### src/rtl/mouse_master_sm.sv
// mouse_master_sm
// Master controller for a PS/2 mouse. It sits downstream of the byte
// receiver and alongside the byte transmitter. It runs the initialisation
// handshake (send 0xFF, expect FA/AA/00, send 0xF4, expect FA), then
// assembles 3-byte stream packets into STATUS/DX/DY and pulses
// SEND_INTERRUPT once per complete packet.
//
// Optional build feature: define MOUSE_SYNC_CHECK_EN to drop first-byte
// candidates whose bit3 is clear (out-of-sync guard). With the macro
// undefined, any error-free byte is accepted as packet byte 1.
//
// Handshake semantics (single-cycle pulses, no backpressure):
//   SEND_BYTE is high for exactly one cycle per command. BYTE_TO_SEND is
//   valid in that cycle and holds its value afterwards. The transmitter
//   answers with a one-cycle BYTE_SENT pulse. The receiver delivers each
//   byte with a one-cycle BYTE_READY pulse, qualified by BYTE_READ and
//   BYTE_ERROR_CODE in the same cycle. A pulse is consumed only in the
//   states that wait for it and is ignored everywhere else.
module mouse_master_sm #(
  parameter int POWERUP_WAIT = 5000000,
  parameter int RESP_TIMEOUT = 10000000,
  parameter int CNT_W        = 24
) (
  input  logic       CLK,
  input  logic       RESET,
  output logic       SEND_BYTE,
  output logic [7:0] BYTE_TO_SEND,
  input  logic       BYTE_SENT,
  output logic       READ_ENABLE,
  input  logic [7:0] BYTE_READ,
  input  logic [1:0] BYTE_ERROR_CODE,
  input  logic       BYTE_READY,
  output logic [7:0] MOUSE_STATUS,
  output logic [7:0] MOUSE_DX,
  output logic [7:0] MOUSE_DY,
  output logic       SEND_INTERRUPT,
  output logic       INIT_DONE,
  output logic [3:0] MASTER_STATE
);

  typedef enum logic [3:0] {
    PWR_WAIT   = 4'd0,
    SEND_FF    = 4'd1,
    WAIT_SENT1 = 4'd2,
    WAIT_ACK1  = 4'd3,
    WAIT_AA    = 4'd4,
    WAIT_ID    = 4'd5,
    SEND_F4    = 4'd6,
    WAIT_SENT2 = 4'd7,
    WAIT_ACK2  = 4'd8,
    STRM_B1    = 4'd9,
    STRM_B2    = 4'd10,
    STRM_B3    = 4'd11,
    PKT_OUT    = 4'd12
  } state_t;

  // Terminal counts; the counter reads 0 in the first cycle of a state.
  localparam logic [CNT_W-1:0] PWR_LAST  = CNT_W'(POWERUP_WAIT - 1);
  localparam logic [CNT_W-1:0] RESP_LAST = CNT_W'(RESP_TIMEOUT - 1);

  localparam logic [7:0] CMD_RESET  = 8'hFF;
  localparam logic [7:0] CMD_STREAM = 8'hF4;
  localparam logic [7:0] RSP_ACK    = 8'hFA;
  localparam logic [7:0] RSP_BAT_OK = 8'hAA;
  localparam logic [7:0] RSP_ID     = 8'h00;

  state_t           state_q, state_d;
  logic [CNT_W-1:0] cnt_q, cnt_d;
  logic [7:0]       tx_byte_q, tx_byte_d;
  logic [7:0]       status_sh_q, status_sh_d;
  logic [7:0]       dx_sh_q, dx_sh_d;
  logic [7:0]       dy_sh_q, dy_sh_d;
  logic [7:0]       status_q, status_d;
  logic [7:0]       dx_q, dx_d;
  logic [7:0]       dy_q, dy_d;
  logic             irq_q, irq_d;

  logic             rx_ok;
  logic             resp_timeout;
  logic             sync_ok;

  assign rx_ok        = BYTE_READY && (BYTE_ERROR_CODE == 2'b00);
  assign resp_timeout = (cnt_q == RESP_LAST);

`ifdef MOUSE_SYNC_CHECK_EN
  // Byte 1 of every stream packet has bit3 set; anything else is a stray.
  assign sync_ok = BYTE_READ[3];
`else
  assign sync_ok = 1'b1;
`endif

  // Next-state, counter, command byte and packet register logic.
  always_comb begin
    state_d     = state_q;
    tx_byte_d   = tx_byte_q;
    status_sh_d = status_sh_q;
    dx_sh_d     = dx_sh_q;
    dy_sh_d     = dy_sh_q;
    status_d    = status_q;
    dx_d        = dx_q;
    dy_d        = dy_q;
    irq_d       = 1'b0;

    case (state_q)
      PWR_WAIT: begin
        if (cnt_q == PWR_LAST) begin
          state_d   = SEND_FF;
          tx_byte_d = CMD_RESET;
        end
      end

      SEND_FF: state_d = WAIT_SENT1;

      WAIT_SENT1: begin
        if (BYTE_SENT)         state_d = WAIT_ACK1;
        else if (resp_timeout) state_d = PWR_WAIT;
      end

      WAIT_ACK1: begin
        if (BYTE_READY)        state_d = (rx_ok && BYTE_READ == RSP_ACK) ? WAIT_AA : PWR_WAIT;
        else if (resp_timeout) state_d = PWR_WAIT;
      end

      WAIT_AA: begin
        if (BYTE_READY)        state_d = (rx_ok && BYTE_READ == RSP_BAT_OK) ? WAIT_ID : PWR_WAIT;
        else if (resp_timeout) state_d = PWR_WAIT;
      end

      WAIT_ID: begin
        if (BYTE_READY) begin
          if (rx_ok && BYTE_READ == RSP_ID) begin
            state_d   = SEND_F4;
            tx_byte_d = CMD_STREAM;
          end else begin
            state_d = PWR_WAIT;
          end
        end else if (resp_timeout) begin
          state_d = PWR_WAIT;
        end
      end

      SEND_F4: state_d = WAIT_SENT2;

      WAIT_SENT2: begin
        if (BYTE_SENT)         state_d = WAIT_ACK2;
        else if (resp_timeout) state_d = PWR_WAIT;
      end

      WAIT_ACK2: begin
        if (BYTE_READY)        state_d = (rx_ok && BYTE_READ == RSP_ACK) ? STRM_B1 : PWR_WAIT;
        else if (resp_timeout) state_d = PWR_WAIT;
      end

      // A byte with a receive error restarts packet assembly from byte 1;
      // the visible packet registers are never touched by a partial packet.
      STRM_B1: begin
        if (rx_ok && sync_ok) begin
          status_sh_d = BYTE_READ;
          state_d     = STRM_B2;
        end
      end

      STRM_B2: begin
        if (BYTE_READY) begin
          if (rx_ok) begin
            dx_sh_d = BYTE_READ;
            state_d = STRM_B3;
          end else begin
            state_d = STRM_B1;
          end
        end
      end

      STRM_B3: begin
        if (BYTE_READY) begin
          if (rx_ok) begin
            dy_sh_d = BYTE_READ;
            state_d = PKT_OUT;
          end else begin
            state_d = STRM_B1;
          end
        end
      end

      // Publish the whole packet at once together with the interrupt.
      PKT_OUT: begin
        status_d = status_sh_q;
        dx_d     = dx_sh_q;
        dy_d     = dy_sh_q;
        irq_d    = 1'b1;
        state_d  = STRM_B1;
      end

      default: state_d = PWR_WAIT;
    endcase

    // The counter measures time spent in the current state only.
    cnt_d = (state_d != state_q) ? '0 : cnt_q + 1'b1;
  end

  // State and datapath registers with synchronous active-high reset.
  always_ff @(posedge CLK) begin
    if (RESET) begin
      state_q     <= PWR_WAIT;
      cnt_q       <= '0;
      tx_byte_q   <= 8'h00;
      status_sh_q <= 8'h00;
      dx_sh_q     <= 8'h00;
      dy_sh_q     <= 8'h00;
      status_q    <= 8'h00;
      dx_q        <= 8'h00;
      dy_q        <= 8'h00;
      irq_q       <= 1'b0;
    end else begin
      state_q     <= state_d;
      cnt_q       <= cnt_d;
      tx_byte_q   <= tx_byte_d;
      status_sh_q <= status_sh_d;
      dx_sh_q     <= dx_sh_d;
      dy_sh_q     <= dy_sh_d;
      status_q    <= status_d;
      dx_q        <= dx_d;
      dy_q        <= dy_d;
      irq_q       <= irq_d;
    end
  end

  // Output decode from the registered state (glitch-free Moore outputs).
  always_comb begin
    SEND_BYTE   = (state_q == SEND_FF) || (state_q == SEND_F4);
    READ_ENABLE = 1'b0;
    INIT_DONE   = 1'b0;
    case (state_q)
      WAIT_ACK1, WAIT_AA, WAIT_ID, WAIT_ACK2,
      STRM_B1, STRM_B2, STRM_B3, PKT_OUT: READ_ENABLE = 1'b1;
      default:                            READ_ENABLE = 1'b0;
    endcase
    case (state_q)
      STRM_B1, STRM_B2, STRM_B3, PKT_OUT: INIT_DONE = 1'b1;
      default:                            INIT_DONE = 1'b0;
    endcase
  end

  assign BYTE_TO_SEND   = tx_byte_q;
  assign MOUSE_STATUS   = status_q;
  assign MOUSE_DX       = dx_q;
  assign MOUSE_DY       = dy_q;
  assign SEND_INTERRUPT = irq_q;
  assign MASTER_STATE   = state_q;

endmodule

### config.mk
export PLATFORM = asap7
export DESIGN_NAME = mouse_master_sm
export DESIGN_NICKNAME = d
export VERILOG_FILES = /design/src/rtl/mouse_master_sm.sv
export SDC_FILE = /design/constraint.sdc
export NUM_CORES = 1
export LEC_CHECK = 0
export ABC_AREA = 0
export BUFFER_PORTS_ARGS = -buffer_cell BUFx2_ASAP7_75t_R
export CAP_MARGIN = 20
export CORE_UTILIZATION = 55
export CORNER = TC
export CTS_CLUSTER_SIZE = 28
export DETAILED_ROUTE_END_ITERATION = 7
export PLACE_DENSITY = 0.78
export SYNTH_ARGS = -nofsm -noshare
export SYNTH_HDL_FRONTEND = slang
export SYNTH_SLANG_ARGS = --single-unit
### constraint.sdc
# times in ps, capacitances in fF
create_clock -name CLK -period 652 [get_ports CLK]
set_clock_uncertainty 10 [all_clocks]
set_input_delay 130.4 -clock CLK [delete_from_list [all_inputs] [get_ports CLK]]
set_output_delay 130.4 -clock CLK [all_outputs]
set_load 2 [all_outputs]
### asap7_excerpts/config.mk
# Excerpt of asap7/config.mk
# A value set with ?= is a default, which the design's own settings replace.
export DONT_USE_CELLS          = *x1p*_ASAP7* *xp*_ASAP7*
export DONT_USE_CELLS          += SDF* ICG*
export IO_PLACER_H             ?= M4
export IO_PLACER_V             ?= M5
export MIN_ROUTING_LAYER       ?= M2
export MIN_CLK_ROUTING_LAYER   ?= M4
export MAX_ROUTING_LAYER       ?= M7
### asap7_excerpts/tech.lef
# Excerpt of asap7/lef/asap7_tech_1x_201209.lef
LAYER M2
  TYPE ROUTING ;
  DIRECTION HORIZONTAL ;
  WIDTH 0.018 ;
  PITCH 0.045 0.036 ;
END M2
LAYER M3
  TYPE ROUTING ;
  DIRECTION VERTICAL ;
  PITCH 0.036 ;
  WIDTH 0.018 ;
END M3
LAYER M4
  TYPE ROUTING ;
  DIRECTION HORIZONTAL ;
  PITCH 0.048 ;
  WIDTH 0.024 ;
END M4
LAYER M5
  TYPE ROUTING ;
  DIRECTION VERTICAL ;
  PITCH 0.048 ;
  WIDTH 0.024 ;
END M5
LAYER M6
  TYPE ROUTING ;
  DIRECTION HORIZONTAL ;
  PITCH 0.064 ;
  WIDTH 0.032 ;
END M6
LAYER M7
  TYPE ROUTING ;
  DIRECTION VERTICAL ;
  PITCH 0.064 ;
  WIDTH 0.032 ;
  TYPE ROUTING ;
  DIRECTION VERTICAL ;
END M7
# Excerpt of asap7/lef/asap7sc7p5t_28_R_1x_220121a.lef
SITE asap7sc7p5t
  CLASS CORE ;
  SIZE 0.054 BY 0.270 ;
END asap7sc7p5t
### asap7_excerpts/setRC.tcl
# Excerpt of asap7/setRC.tcl
# Resistance in kohm and capacitance in fF, per um of wire. Final timing uses extracted values instead.
set_layer_rc -layer M2 -resistance 4.62311E-02 -capacitance 1.84542E-01
set_layer_rc -layer M3 -resistance 3.63251E-02 -capacitance 1.53955E-01
set_layer_rc -layer M4 -resistance 2.03083E-02 -capacitance 1.89434E-01
set_layer_rc -layer M5 -resistance 1.93005E-02 -capacitance 1.71593E-01
set_layer_rc -layer M6 -resistance 1.18619E-02 -capacitance 1.76146E-01
set_layer_rc -layer M7 -resistance 1.25311E-02 -capacitance 1.47030E-01
set_wire_rc -signal -resistance 3.23151E-02 -capacitance 1.73323E-01
set_wire_rc -clock -resistance 5.13971E-02 -capacitance 1.44549E-01
### asap7_excerpts/cells.lib
/* An excerpt, not the whole library; the values are those that the flow read. Cells: for some kinds
   of gate, the type with the most total area after synthesis of run 1. It also covers part of the
   worst setup path after layout of run 1. Some of that path's arcs have their delay table, with
   only the index points near the path's slews and loads. Further tables are examples, with their
   first few index points only. Units and nominal conditions, the same in each file, are given once.
   Everything else is left out. */
/* asap7/lib/NLDM/asap7sc7p5t_INVBUF_RVT_TT_nldm_220122.lib.gz */
library (asap7sc7p5t_INVBUF_RVT_TT_nldm_211120) {
  delay_model : table_lookup;
  capacitive_load_unit (1,ff);
  leakage_power_unit : "1pW";
  time_unit : "1ps";
  voltage_unit : "1V";
  nom_temperature : 25;
  nom_voltage : 0.7;
  operating_conditions (PVT_0P7V_25C) {
    process : 1;
    temperature : 25;
    voltage : 0.7;
  }
  lu_table_template (delay_template_7x7_x1) {
    variable_1 : input_net_transition;
    variable_2 : total_output_net_capacitance;
  }
  cell (INVx1_ASAP7_75t_R) {
    area : 0.04374;
    pin (Y) {
      direction : output;
      function : "!A";
      timing () {
        related_pin : "A";
        timing_sense : negative_unate;
        timing_type : combinational;
        cell_fall (delay_template_7x7_x1) {
          index_1 ("80, 160");
          index_2 ("5.76, 11.52");
          values ( \
            "47.1425, 68.0362", \
            "63.7283, 92.1292" \
          );
        }
      }
    }
    pin (A) {
      direction : input;
      capacitance : 0.619928;
    }
  }
}
/* asap7/lib/NLDM/asap7sc7p5t_OA_RVT_TT_nldm_211120.lib.gz */
library (asap7sc7p5t_OA_RVT_TT_nldm_211120) {
  lu_table_template (delay_template_7x7_x1) {
    variable_1 : input_net_transition;
    variable_2 : total_output_net_capacitance;
  }
  cell (OA211x2_ASAP7_75t_R) {
    area : 0.11664;
    leakage_power () {
      value : 158.446;
    }
    pin (Y) {
      direction : output;
      function : "(A1 * B * C) + (A2 * B * C)";
      timing () {
        related_pin : "A2";
        timing_sense : positive_unate;
        timing_type : combinational;
        cell_rise (delay_template_7x7_x1) {
          index_1 ("10, 20");
          index_2 ("1.44, 2.88");
          values ( \
            "26.9436, 31.0814", \
            "29.9906, 34.1595" \
          );
        }
      }
    }
    pin (A1) {
      direction : input;
      capacitance : 0.488092;
    }
    pin (A2) {
      direction : input;
      capacitance : 0.516908;
    }
    pin (B) {
      direction : input;
      capacitance : 0.393812;
    }
    pin (C) {
      direction : input;
      capacitance : 0.404454;
    }
  }
}
/* asap7/lib/NLDM/asap7sc7p5t_SEQ_RVT_TT_nldm_220123.lib */
library (asap7sc7p5t_SEQ_RVT_TT_nldm_220123) {
  lu_table_template (delay_template_7x7) {
    variable_1 : input_net_transition;
    variable_2 : total_output_net_capacitance;
  }
  power_lut_template (passive_power_template_7x1) {
    variable_1 : input_transition_time;
  }
  cell (DFFHQNx1_ASAP7_75t_R) {
    area : 0.2916;
    leakage_power () {
      value : 229.737;
    }
    pin (QN) {
      direction : output;
      function : "IQN";
      timing () {
        related_pin : "CLK";
        timing_sense : non_unate;
        timing_type : rising_edge;
        cell_rise (delay_template_7x7) {
          index_1 ("20, 40");
          index_2 ("11.52, 23.04, 46.08");
          values ( \
            "101.628, 147.28, 238.056", \
            "107.046, 152.682, 243.462" \
          );
        }
      }
    }
    pin (CLK) {
      direction : input;
      capacitance : 0.474736;
      internal_power () {
        when : "(!D * !QN)";
        fall_power (passive_power_template_7x1) {
          index_1 ("5, 10, 20");
          values ( \
            "0.573837, 0.570405, 0.564506" \
          );
        }
      }
    }
    pin (D) {
      direction : input;
      capacitance : 0.558822;
    }
    ff (IQN,IQNN) {
      clocked_on : "CLK";
      next_state : "!D";
    }
  }
}
/* asap7/lib/NLDM/asap7sc7p5t_SIMPLE_RVT_TT_nldm_211120.lib.gz */
library (asap7sc7p5t_SIMPLE_RVT_TT_nldm_211120) {
  lu_table_template (delay_template_7x7_x1) {
    variable_1 : input_net_transition;
    variable_2 : total_output_net_capacitance;
  }
  cell (AND3x1_ASAP7_75t_R) {
    area : 0.08748;
    pin (Y) {
      direction : output;
      function : "(A * B * C)";
      timing () {
        related_pin : "A";
        timing_sense : positive_unate;
        timing_type : combinational;
        cell_rise (delay_template_7x7_x1) {
          index_1 ("40, 80, 160");
          index_2 ("0.72, 1.44");
          values ( \
            "30.938, 34.7693", \
            "37.527, 41.366", \
            "46.8281, 50.8046" \
          );
        }
      }
    }
    pin (A) {
      direction : input;
      capacitance : 0.589755;
    }
    pin (B) {
      direction : input;
      capacitance : 0.553015;
    }
    pin (C) {
      direction : input;
      capacitance : 0.55229;
    }
  }
  cell (AND4x1_ASAP7_75t_R) {
    area : 0.10206;
    pin (Y) {
      direction : output;
      function : "(A * B * C * D)";
      timing () {
        related_pin : "D";
        timing_sense : positive_unate;
        timing_type : combinational;
        cell_rise (delay_template_7x7_x1) {
          index_1 ("5, 10, 20, 40");
          index_2 ("11.52, 23.04, 46.08");
          values ( \
            "76.1411, 121.677, 212.504", \
            "77.0467, 122.586, 213.414", \
            "78.6047, 124.145, 214.974", \
            "81.3226, 126.866, 217.701" \
          );
        }
        cell_fall (delay_template_7x7_x1) {
          index_1 ("40, 80, 160, 320");
          index_2 ("2.88, 5.76");
          values ( \
            "35.2053, 44.7367", \
            "43.4464, 53.0912", \
            "54.837, 64.4967", \
            "70.095, 79.9911" \
          );
        }
      }
    }
    pin (A) {
      direction : input;
      capacitance : 0.59462;
    }
    pin (B) {
      direction : input;
      capacitance : 0.552521;
    }
    pin (C) {
      direction : input;
      capacitance : 0.549304;
    }
    pin (D) {
      direction : input;
      capacitance : 0.567779;
    }
  }
  cell (NAND2x1_ASAP7_75t_R) {
    area : 0.08748;
    leakage_power () {
      value : 91.2355;
    }
    pin (Y) {
      direction : output;
      function : "(!A) + (!B)";
    }
    pin (A) {
      direction : input;
      capacitance : 0.990183;
    }
    pin (B) {
      direction : input;
      capacitance : 0.990331;
    }
  }
  cell (NAND3x1_ASAP7_75t_R) {
    area : 0.16038;
    pin (Y) {
      direction : output;
      function : "(!A) + (!B) + (!C)";
      timing () {
        related_pin : "B";
        timing_sense : negative_unate;
        timing_type : combinational;
        cell_rise (delay_template_7x7_x1) {
          index_1 ("20, 40");
          index_2 ("2.88, 5.76");
          values ( \
            "26.4551, 37.9972", \
            "33.9196, 45.5237" \
          );
        }
      }
    }
    pin (A) {
      direction : input;
      capacitance : 1.29358;
    }
    pin (B) {
      direction : input;
      capacitance : 1.26033;
    }
    pin (C) {
      direction : input;
      capacitance : 1.208;
    }
  }
}
# Use of the excerpt's cells after synthesis of run 1
# synth_cell_usage
cell,n,total_area_um2
DFFHQNx1,80,23.328
OA211x2,50,5.832
NAND2x1,59,5.161
INVx1,53,2.318
AND4x1,21,2.143
AND3x1,7,0.612
NAND3x1,3,0.481
types not in the excerpt (26),169,17.525
total,442,57.401

# Worst setup path after layout of run 1, arc by arc
# Extracted parasitics: loads include the wires, and delays are computed at the effective capacitance, not at the whole load.
# layout_launch
path_kind,flip-flop to flip-flop
launch_clock_arrival_ps,65.4
# layout_path_arcs
cell,pins,edge_in_out,wire_delay_in_ps,input_slew_ps,fanout,load_fF,arc_delay_ps,t_out_ps
DFFHQNx1,CLK->QN,rise->rise,0.0,37.7,15,11.70,105.5,170.9
INVx1,A->Y,rise->fall,3.7,116.8,12,8.82,66.8,241.4
AND4x1,D->Y,fall->fall,1.9,88.0,5,4.26,49.0,292.2
NAND3x1,B->Y,fall->rise,0.5,34.7,4,3.89,35.8,328.5
AND3x1,A->Y,rise->rise,0.3,48.2,1,0.78,32.6,361.4
OA211x2,A2->Y,rise->rise,0.1,14.0,1,0.69,26.0,387.5
AND4x1,D->Y,rise->rise,0.0,13.2,24,17.42,96.5,484.1
AND5x1,B->Y,rise->rise,9.1,171.0,1,0.59,61.6,554.8
# layout_path_end
arrival_time_ps,554.8
required_time_ps,692.1
setup_slack_ps,137.3

==> run_results.csv, run 1 <==
group,metric,value,unit
critical_path,startpoint_type,"flip-flop",
place,dp_cells,535,
power,irDropWorstVdd,1.62,mV
routing,drt-m2-wl,388,um
routing,wl_m4,114,um
finish,fin_nets,486,
global_routing,grt_start_max_net_pins,55,
clocking,cts_buffers,9,
critical_path,cp.arrival,555,ps
clocking,path_clk_slew,39,ps
timing,fin_crit,515,ps
routing,routedWlPerCell,1.94,um
synth,synth_fp_nets,456,
global_routing,grt_first_pass_wirelength,1740,um
floorplan,die_h,12.2,um
routing,ant_nets,0,
finish,instances_no_fill,548,
routing,first_pass_iters,4,
clocking,postCtsHoldBufs,0,
global_routing,grt_overflow,0,
clocking,htreeDepth,3,
clocking,cts_setup_buffers,0,
routing,routed_wl,1060,um
critical_path,cp_common_cell,"AND4x1",
critical_path,cpPeakStageDelay,105,ps
timing,setup_viol,0,
run_status,status,"complete, no violations",
timing,maxSlewViolCount,0,
floorplan,rows,37,
finish,layout_commonest_cell,"DFFHQNx1",
timing,slew_headroom,46.6,%
critical_path,crit_path_top_delay_cell,"DFFHQNx1",
global_routing,grt_use_total,8.83,%
routing,dr_wl_m3,505,um
clocking,cts_tree,"done",
floorplan,start_util,56.6,%
timing,whs,60.0,ps
floorplan,ios,54,
finish,post-route-util,61.4,%
power,pwr_density_cell,3870,nW/um^2
clocking,clk_latency,66,ps
place,gp_congestion,0.624,
timing,post-route-period-util,78.9,%
clocking,clk_path_buf_depth,2,
finish,drive_above_1_share,35.0,%
critical_path,crit_required,692,ps
floorplan,dieArea,149,sq um
run,cap_violations,0,
floorplan,die_w,12.2,um
critical_path,worst-path-buf-inv,1,
synth,avgSynthCellArea,0.130,sq um
timing,fmax,1.94,GHz
routing,drt_iter0_drc,154,
routing,drc,0,
power,p_leak,61.1,nW
critical_path,crit_path_max_fanout,24,
clocking,cts-root-buf,"BUFx2",
routing,via_per_inst,7.61,
synth,synth.distinct_cells,33,
timing,finalHoldViolCount,0,
clocking,cts_resized,0,
global_routing,grt_pass1_vias,3784,
timing,rsz0062_at_grt,"false",
synth,syn_area,57.4,sq um
routing,via_count,4168,
synth,ys_seq_area_share,40.6,%
place,detailed_place_hpwl,751,um
critical_path,worstSetupPathType,"reg -> reg",
finish,diodes,0,
floorplan,fp.coreArea,101,sq um
synth,synth_cells,442,
finish,syn2layout_area_growth,8.43,%
finish,final_cell_mix,"DFFHQNx1, BUFx2, NAND2x1",
synth,synth-async-reset-ratio,0,%
timing,setup_tns,0,ps
timing,tightest_slew,171,ps
critical_path,crit_family,"simple AND/OR/NAND/NOR gates",
synth,ys_ff_latch,80,
power,power,0.241,mW
synth,synth-main-ff-cell,"DFFHQNx1",
critical_path,critPathCaptureType,"flip-flop",
clocking,clock-sinks,80,
synth,yosys_warnings,1,
place,port_buffers,53,
hold_path,hold_class,"reg -> reg",
critical_path,worstPathCellList,"INVx1 > AND4x1 > NAND3x1 > AND3x1 > OA211x2 > AND4x1 > AND5x1",
[where the power goes]
part / leakage (nW) / switching (mW) / total (mW) / internal, mW
combinational: 41.7 / 0.00487 / 0.00781 / 0.00290
clock: 1.90 / 0.0486 / 0.0878 / 0.0392
sequential: 17.5 / 0.000643 / 0.145 / 0.144
total: 61.1 / 0.0541 / 0.241 / 0.187
[Yosys cell counts (2+ instances only)]
cell | count | area [sq um]
OR2x2 | 16 | 1.40
AND3x1 | 7 | 0.612
BUFx6f | 3 | 0.437
OA21x2 | 9 | 0.919
AOI211x1 | 2 | 0.350
AO21x1 | 5 | 0.437
XOR2x2 | 5 | 0.802
AND5x2 | 2 | 0.583
OR5x1 | 7 | 0.816
OR3x1 | 15 | 1.31
AND4x1 | 21 | 2.14
INVx1 | 53 | 2.32
BUFx2 | 31 | 2.26
NAND2x1 | 59 | 5.16
OR4x1 | 17 | 1.74
AND5x1 | 18 | 2.10
DFFHQNx1 | 80 | 23.3
OA211x2 | 50 | 5.83
AND2x2 | 12 | 1.05
BUFx3 | 2 | 0.175
OAI21x1 | 7 | 0.816
NOR2x1 | 8 | 0.700
NAND3x1 | 3 | 0.481
[stage by stage]
step	setup slack, ps	instance area, sq um
final	137	62.2
after global routing	125	62.2
after CTS	150	62.2
after detailed placement	141	60.7
after global placement	144	60.7
after floorplan	209	57.4
[worst reg2reg max path, stage delays in order, from the launching register on]
cell	delay (ps)
DFFHQNx1	105
INVx1	71
AND4x1	51
NAND3x1	36
AND3x1	33
OA211x2	26
AND4x1	97
AND5x1	71
[sequential cells by signal, indices dropped and copies added, names as in the netlist, 2 cells and up]
signal        count
MOUSE_STATUS      8
status_sh_q       8
BYTE_TO_SEND      2
dx_sh_q           8
dy_sh_q           8
MOUSE_DY          8
MOUSE_DX          8
cnt_q            24
MASTER_STATE      4
[final timing paths]
kind	startpoint	to	slack, ps	depth (start not counted)
worst max register to register	MASTER_STATE[2]	cnt_q[5]	137	7
worst min register to register	cnt_q[0]	cnt_q[0]	60	1
worst max-delay path	MASTER_STATE[2]	cnt_q[5]	137	7
worst min-delay path	cnt_q[0]	cnt_q[0]	60	1
[final cells by class]
class | count | area (sq um)
Clock inverter | 1 | 0.102
Fill cell | 515 | 39.2
Inverter | 53 | 2.32
Multi-Input combinational cell | 273 | 28.9
Tap cell | 74 | 2.16
Clock buffer | 12 | 1.41
Timing Repair Buffer | 55 | 4.04
Sequential cell | 80 | 23.3
[layer usage]
metal	GRT usage, %	share of wire, %	vias to the layer above
M7	0	0	-
M6	0	0	0
M5	3.87	5.0	0
M4	2.25	11	59
M3	16.9	48	302
M2	20.3	37	2186
M1	-	-	1621
[cells by family after synthesis]
family,after synthesis,share of synthesized area (%)
compound gates,80,16.6
xor+xnor,7,1.98
buf+inv,89,9.04
flops,80,40.6
simple gates,186,31.7
Power figures use the tool's default switching activity.
==> run 2: changes to the inputs <==
--- a/config.mk
+++ b/config.mk
@@ -8,7 +8,7 @@
 export ABC_AREA = 0
 export BUFFER_PORTS_ARGS = -buffer_cell BUFx2_ASAP7_75t_R
 export CAP_MARGIN = 20
-export CORE_UTILIZATION = 55
+export CORE_UTILIZATION = 53
 export CORNER = TC
 export CTS_CLUSTER_SIZE = 28
 export DETAILED_ROUTE_END_ITERATION = 7
==> constraint.sdc (replaced) <==
# times in ps, capacitances in fF
create_clock -name CLK -period 420 [get_ports CLK]
set_clock_uncertainty 10 [all_clocks]
set_input_delay 84 -clock CLK [delete_from_list [all_inputs] [get_ports CLK]]
set_output_delay 84 -clock CLK [all_outputs]
set_load 2 [all_outputs]
==> run_results.csv, run 2 (synthesis results as in run 1) <==
group,metric,value,unit
floorplan,rows,38,
clocking,clk_latency,69,ps
finish,layout_commonest_cell,"DFFHQNx1",
finish,multiInputGateArea,28.9,sq um
critical_path,crit_required,466,ps
critical_path,crit_family,"simple AND/OR/NAND/NOR gates",
place,detailed_place_hpwl,807,um
finish,fin_nets,512,
run,cap_violations,0,
critical_path,cp_common_cell,"OR4x1",
finish,syn2layout_area_growth,13.9,%
power,switching_power,0.0969,mW
critical_path,worst-path-buf-inv,0,
power,internal_power,0.284,mW
clocking,clk_path_buf_depth,2,
critical_path,worstPathCellList,"OR5x1 > OR4x1 > OR5x1 > OR4x1 > OR4x1 > XOR2x2 > AND4x2",
timing,tightest_slew,143,ps
power,p_comb_share,3.9,%
place,dpl_cell_area,63.2,sq um
finish,final_cell_mix,"DFFHQNx1, BUFx2, NAND2x1",
finish,top_register,"cnt_q",
routing,drt_iter0_drc,113,
finish,fillerInstances,562,
power,pwr_density_cell,5820,nW/um^2
place,port_buffers,53,
routing,drc,0,
floorplan,dieArea,154,sq um
critical_path,critPathCaptureType,"flip-flop",
global_routing,grt_pass1_vias,3907,
routing,via_count,4264,
critical_path,startpoint_type,"flip-flop",
run_status,status,"complete, no violations",
critical_path,crit_path_top_delay_cell,"DFFHQNx1",
clocking,postCtsHoldBufs,0,
timing,fmax,2.44,GHz
clocking,path_clk_slew,43,ps
power,p_seq_share,59.0,%
critical_path,crit_path_max_fanout,5,
finish,regArea,23.3,sq um
power,p_leak,66.8,nW
clocking,htreeDepth,3,
routing,routedWlPerCell,1.94,um
global_routing,grt_use_total,9.07,%
global_routing,grt_first_pass_wirelength,1810,um
timing,slew_headroom,55.2,%
timing,maxSlewViolCount,0,
power,power_switching_share,25.4,%
critical_path,cp.arrival,455,ps
clocking,clock-sinks,80,
critical_path,worstSetupPathType,"reg -> reg",
floorplan,start_util,54.0,%
global_routing,grt_start_max_net_pins,55,
floorplan,die_w,12.4,um
timing,finalHoldViolCount,0,
routing,via_per_inst,7.36,
power,pwr-share-clk,37.1,%
floorplan,die_h,12.4,um
routing,routed_wl,1120,um
timing,fin_crit,409,ps
timing,setup_viol,0,
floorplan,fp.coreArea,106,sq um
finish,diodes,0,
power,power,0.381,mW
floorplan,ios,54,
finish,drive_above_1_share,38.8,%
place,gp_congestion,0.572,
routing,ant_nets,0,
finish,largest_register_ffs,24,
clocking,cts_tree,"done",
finish,design_area,65.4,sq um
global_routing,grt_overflow,0,
routing,first_pass_iters,4,
clocking,cts_buffers,9,
clocking,cts-root-buf,"BUFx2",
power,irDropWorstVdd,2.72,mV
critical_path,cpPeakStageDelay,64,ps
timing,post-route-period-util,97.4,%
timing,setup_tns,0,ps
hold_path,hold_class,"in -> reg",
[run 2: cell types whose count changed in the layout (fill, tap and decap cells not counted)]
cell / previous run / this run
BUFx4f: 1 / 0
BUFx6f: 0 / 4
CKINVDCx6p67: 0 / 1
BUFx3: 2 / 24
INVx3: 0 / 3
CKINVDCx5p33: 0 / 1
BUFx10: 1 / 0
[run 2: worst paths after layout]
kind	from	end	slack [ps]	cells past startpoint
max	cnt_q[4]	cnt_q[23]	11	7
max reg2reg	cnt_q[4]	cnt_q[23]	11	7
min reg2reg	dy_sh_q[2]	MOUSE_DY[2]	61	2
min	RESET	BYTE_TO_SEND[3]	11	2
[run 2: layout make-up]
cell class / instances / area share, %
Clock buffer: 10 / 1.67
Clock inverter: 6 / 1.52
Inverter: 53 / 3.55
Multi-Input combinational cell: 273 / 44.2
Sequential cell: 80 / 35.7
Tap cell: 76 / 3.39
Timing Repair Buffer: 81 / 10.0
[run 2: metal layers]
metal	wire length [um]	track usage, %	share of wire, %	vias to the layer above
M1	-	-	-	1675
M2	447	22.6	40	2252
M3	508	16.0	45	293
M4	121	2.95	11	44
M5	46	3.38	4.1	0
M6	0	0	0	0
M7	0	0	0	-
[run 2: stage by stage]
| stage | std cells | utilization, % | setup slack (ps) | hold WS, ps |
|---|---|---|---|---|
| global route | 579 | 61.5 | -0.435 | 6.51 |
| finish | 579 | 61.5 | 11.0 | 11.4 |
| global placement | 562 | 59.4 | 14.8 | 62.9 |
| CTS | 578 | 61.4 | 9.75 | 9.01 |
| floorplan | 442 | - | -19.6 | 56.9 |
| detailed placement | 562 | 59.4 | 8.98 | 63.0 |
[run 2: repair_timing]
| action | in CTS | in global routing |
|---|---|---|
| endpoints found under the setup margin | 0 | 1 |
| setup buffers | 0 | 1 |
| endpoints found under the hold margin | 0 | 0 |
| gates resized for setup | 0 | 0 |
[run 2: power by group through the flow]
stage	combinational (mW)	clock, mW	sequential [mW]
3_5_place_dp	0.0147	0	0.235
4_1_cts	0.0147	0.143	0.224
6_report	0.0150	0.141	0.224
5_1_grt	0.0156	0.150	0.225
2_1_floorplan	0.00785	0	0.236
3_3_place_gp	0.0144	0	0.235
==> run 3: changes to the inputs <==
--- a/config.mk
+++ b/config.mk
@@ -8,7 +8,7 @@
 export ABC_AREA = 0
 export BUFFER_PORTS_ARGS = -buffer_cell BUFx2_ASAP7_75t_R
 export CAP_MARGIN = 20
-export CORE_UTILIZATION = 53
+export CORE_UTILIZATION = 55
 export CORNER = TC
 export CTS_CLUSTER_SIZE = 28
 export DETAILED_ROUTE_END_ITERATION = 7
==> constraint.sdc (replaced) <==
# times in ps, capacitances in fF
create_clock -name CLK -period 469 [get_ports CLK]
set_clock_uncertainty 10 [all_clocks]
set_input_delay 93.8 -clock CLK [delete_from_list [all_inputs] [get_ports CLK]]
set_output_delay 93.8 -clock CLK [all_outputs]
set_load 2 [all_outputs]
==> run_results.csv, run 3 (synthesis results as in run 1) <==
group,metric,value,unit
floorplan,die_h,12.2,um
timing,tightest_slew,139,ps
timing,fmax,2.30,GHz
hold_path,min-delay-start,"RESET",
routing,ant_nets,0,
floorplan,dieArea,149,sq um
floorplan,rows,37,
finish,layout_commonest_cell,"DFFHQNx1",
clocking,cts_setup_buffers,0,
clocking,clk_path_buf_depth,2,
critical_path,worstPathCellList,"OR5x1 > OR4x1 > OR4x1 > BUFx3 > OA21x2 > OR4x1 > AND4x1 > BUFx3 > AND5x1",
timing,setup_tns,0,ps
finish,regArea,23.3,sq um
power,irDropWorstVdd,2.02,mV
finish,largest_register_ffs,24,
critical_path,r2r_slack,35,ps
floorplan,fp.coreArea,101,sq um
clocking,clock-sinks,80,
place,gp_congestion,0.620,
critical_path,cpPeakStageDelay,72,ps
finish,final_cell_mix,"DFFHQNx1, BUFx2, NAND2x1",
global_routing,grt_first_pass_wirelength,1760,um
global_routing,grt_start_max_net_pins,55,
hold_path,hold_depth,2,
clocking,cts_resized,0,
finish,fillerInstances,537,
finish,multiInputGateArea,28.9,sq um
critical_path,r2r-start,"cnt_q[1]",
hold_path,hold_class,"in -> reg",
critical_path,worstSetupPathType,"reg -> reg",
critical_path,crit_path_max_fanout,24,
global_routing,grt_pass1_vias,3747,
routing,routedWlPerCell,1.92,um
timing,rsz0062_at_grt,"false",
timing,finalHoldViolCount,0,
power,power_switching_share,24.9,%
critical_path,crit_path_top_delay_cell,"OR5x1",
finish,syn2layout_area_growth,9.68,%
power,pwr-share-clk,33.0,%
critical_path,crit_family,"simple AND/OR/NAND/NOR gates",
critical_path,crit_required,525,ps
finish,fin_nets,496,
global_routing,grt_use_total,8.94,%
power,pwr_density_cell,5040,nW/um^2
timing,slew_headroom,56.6,%
routing,dr_wl_m3,502,um
clocking,path_clk_slew,39,ps
global_routing,grt_overflow,0,
power,internal_power,0.238,mW
power,switching_power,0.0791,mW
routing,drc,0,
critical_path,cp.arrival,491,ps
run_status,status,"complete, no violations",
clocking,postCtsHoldBufs,0,
routing,via_count,4221,
power,power,0.317,mW
timing,post-route-period-util,92.6,%
place,port_buffers,53,
timing,fin_crit,434,ps
routing,via_per_inst,7.52,
timing,maxSlewViolCount,0,
critical_path,cp_common_cell,"OR4x1",
critical_path,critPathCaptureType,"flip-flop",
routing,first_pass_iters,4,
critical_path,startpoint_type,"flip-flop",
clocking,cts_buffers,9,
clocking,cts_tree,"done",
routing,top_layer,"M5",
place,detailed_place_hpwl,759,um
clocking,cts-root-buf,"BUFx2",
critical_path,reg2reg_depth,9,
finish,top_register,"cnt_q",
critical_path,worst-path-buf-inv,2,
place,dpl_cell_area,61.7,sq um
floorplan,start_util,56.6,%
timing,setup_viol,0,
run,cap_violations,0,
clocking,clk_latency,68,ps
routing,wl_m4,117,um
finish,diodes,0,
clocking,htreeDepth,3,
power,p_seq_share,63.6,%
critical_path,r2r_end,"cnt_q[15]",
power,p_comb_share,3.5,%
routing,routed_wl,1080,um
finish,drive_above_1_share,36.8,%
floorplan,ios,54,
floorplan,die_w,12.2,um
hold_path,hold_path_end,"BYTE_TO_SEND[3]",
power,p_leak,62.7,nW
routing,drt_iter0_drc,193,
finish,design_area,63.0,sq um
routing,drt-m2-wl,408,um
[run 3: cell types whose count changed in the layout (fill, tap and decap cells not counted)]
| cell | delta |
|---|---|
| BUFx2 | +1 |
| BUFx24 | -1 |
| BUFx3 | -13 |
| BUFx4f | +2 |
| BUFx6f | -3 |
| CKINVDCx5p33 | -1 |
| CKINVDCx6p67 | -1 |
| INVx5 | -1 |
| INVx6 | +1 |
[run 3: worst max path at each step]
stage,startpoint,endpoint,slack (ps),depth (start not counted)
after floorplan,cnt_q[1],cnt_q[23],26,7
after global placement,BYTE_READ[7],cnt_q[3],39,9
after detailed placement,BYTE_READ[7],cnt_q[6],36,9
after CTS,cnt_q[1],cnt_q[23],36,7
after global routing,cnt_q[1],cnt_q[23],26,7
final,cnt_q[1],cnt_q[15],35,9
[run 3: layout make-up]
| cell class | count | area share (%) |
|---|---|---|
| Clock inverter | 4 | 0.533 |
| Inverter | 53 | 3.68 |
| Clock buffer | 12 | 1.53 |
| Sequential cell | 80 | 37.1 |
| Timing Repair Buffer | 65 | 7.90 |
| Tap cell | 74 | 3.43 |
| Multi-Input combinational cell | 273 | 45.9 |
[run 3: worst reg2reg max path, stage delays in order (launching register included)]
cell and delay (ps):
DFFHQNx1 71, OR5x1 72, OR4x1 46, OR4x1 44, BUFx3 32, OA21x2 29, OR4x1 41, AND4x1 20
BUFx3 35, AND5x1 36
[run 3: power groups by stage]
stage               logic (mW)  registers [mW]  clock network (mW)
floorplan              0.00704           0.211                   0
global placement        0.0109           0.211                   0
detailed placement      0.0109           0.211                   0
CTS                     0.0110           0.202               0.105
global route            0.0116           0.202               0.112
finish                  0.0111           0.202               0.105
[run 3: per-layer routing]
layer  up-vias  GRT usage, %
M1        1644             -
M2        2216          21.0
M3         304          16.6
M4          57          3.15
M5           0          3.23
M6           0             0
M7           -             0
[run 3: metrics by stage]
step                utilization (%)  setup WS (ps)  cells  hold WS, ps
detailed placement             60.8           36.5    545         60.7
global placement               60.8           39.4    545         60.2
floorplan                         -           25.7    442         56.9
finish                         62.1           34.8    561         23.1
global route                   62.1           25.9    561         17.8
CTS                            62.1           35.8    561         21.0
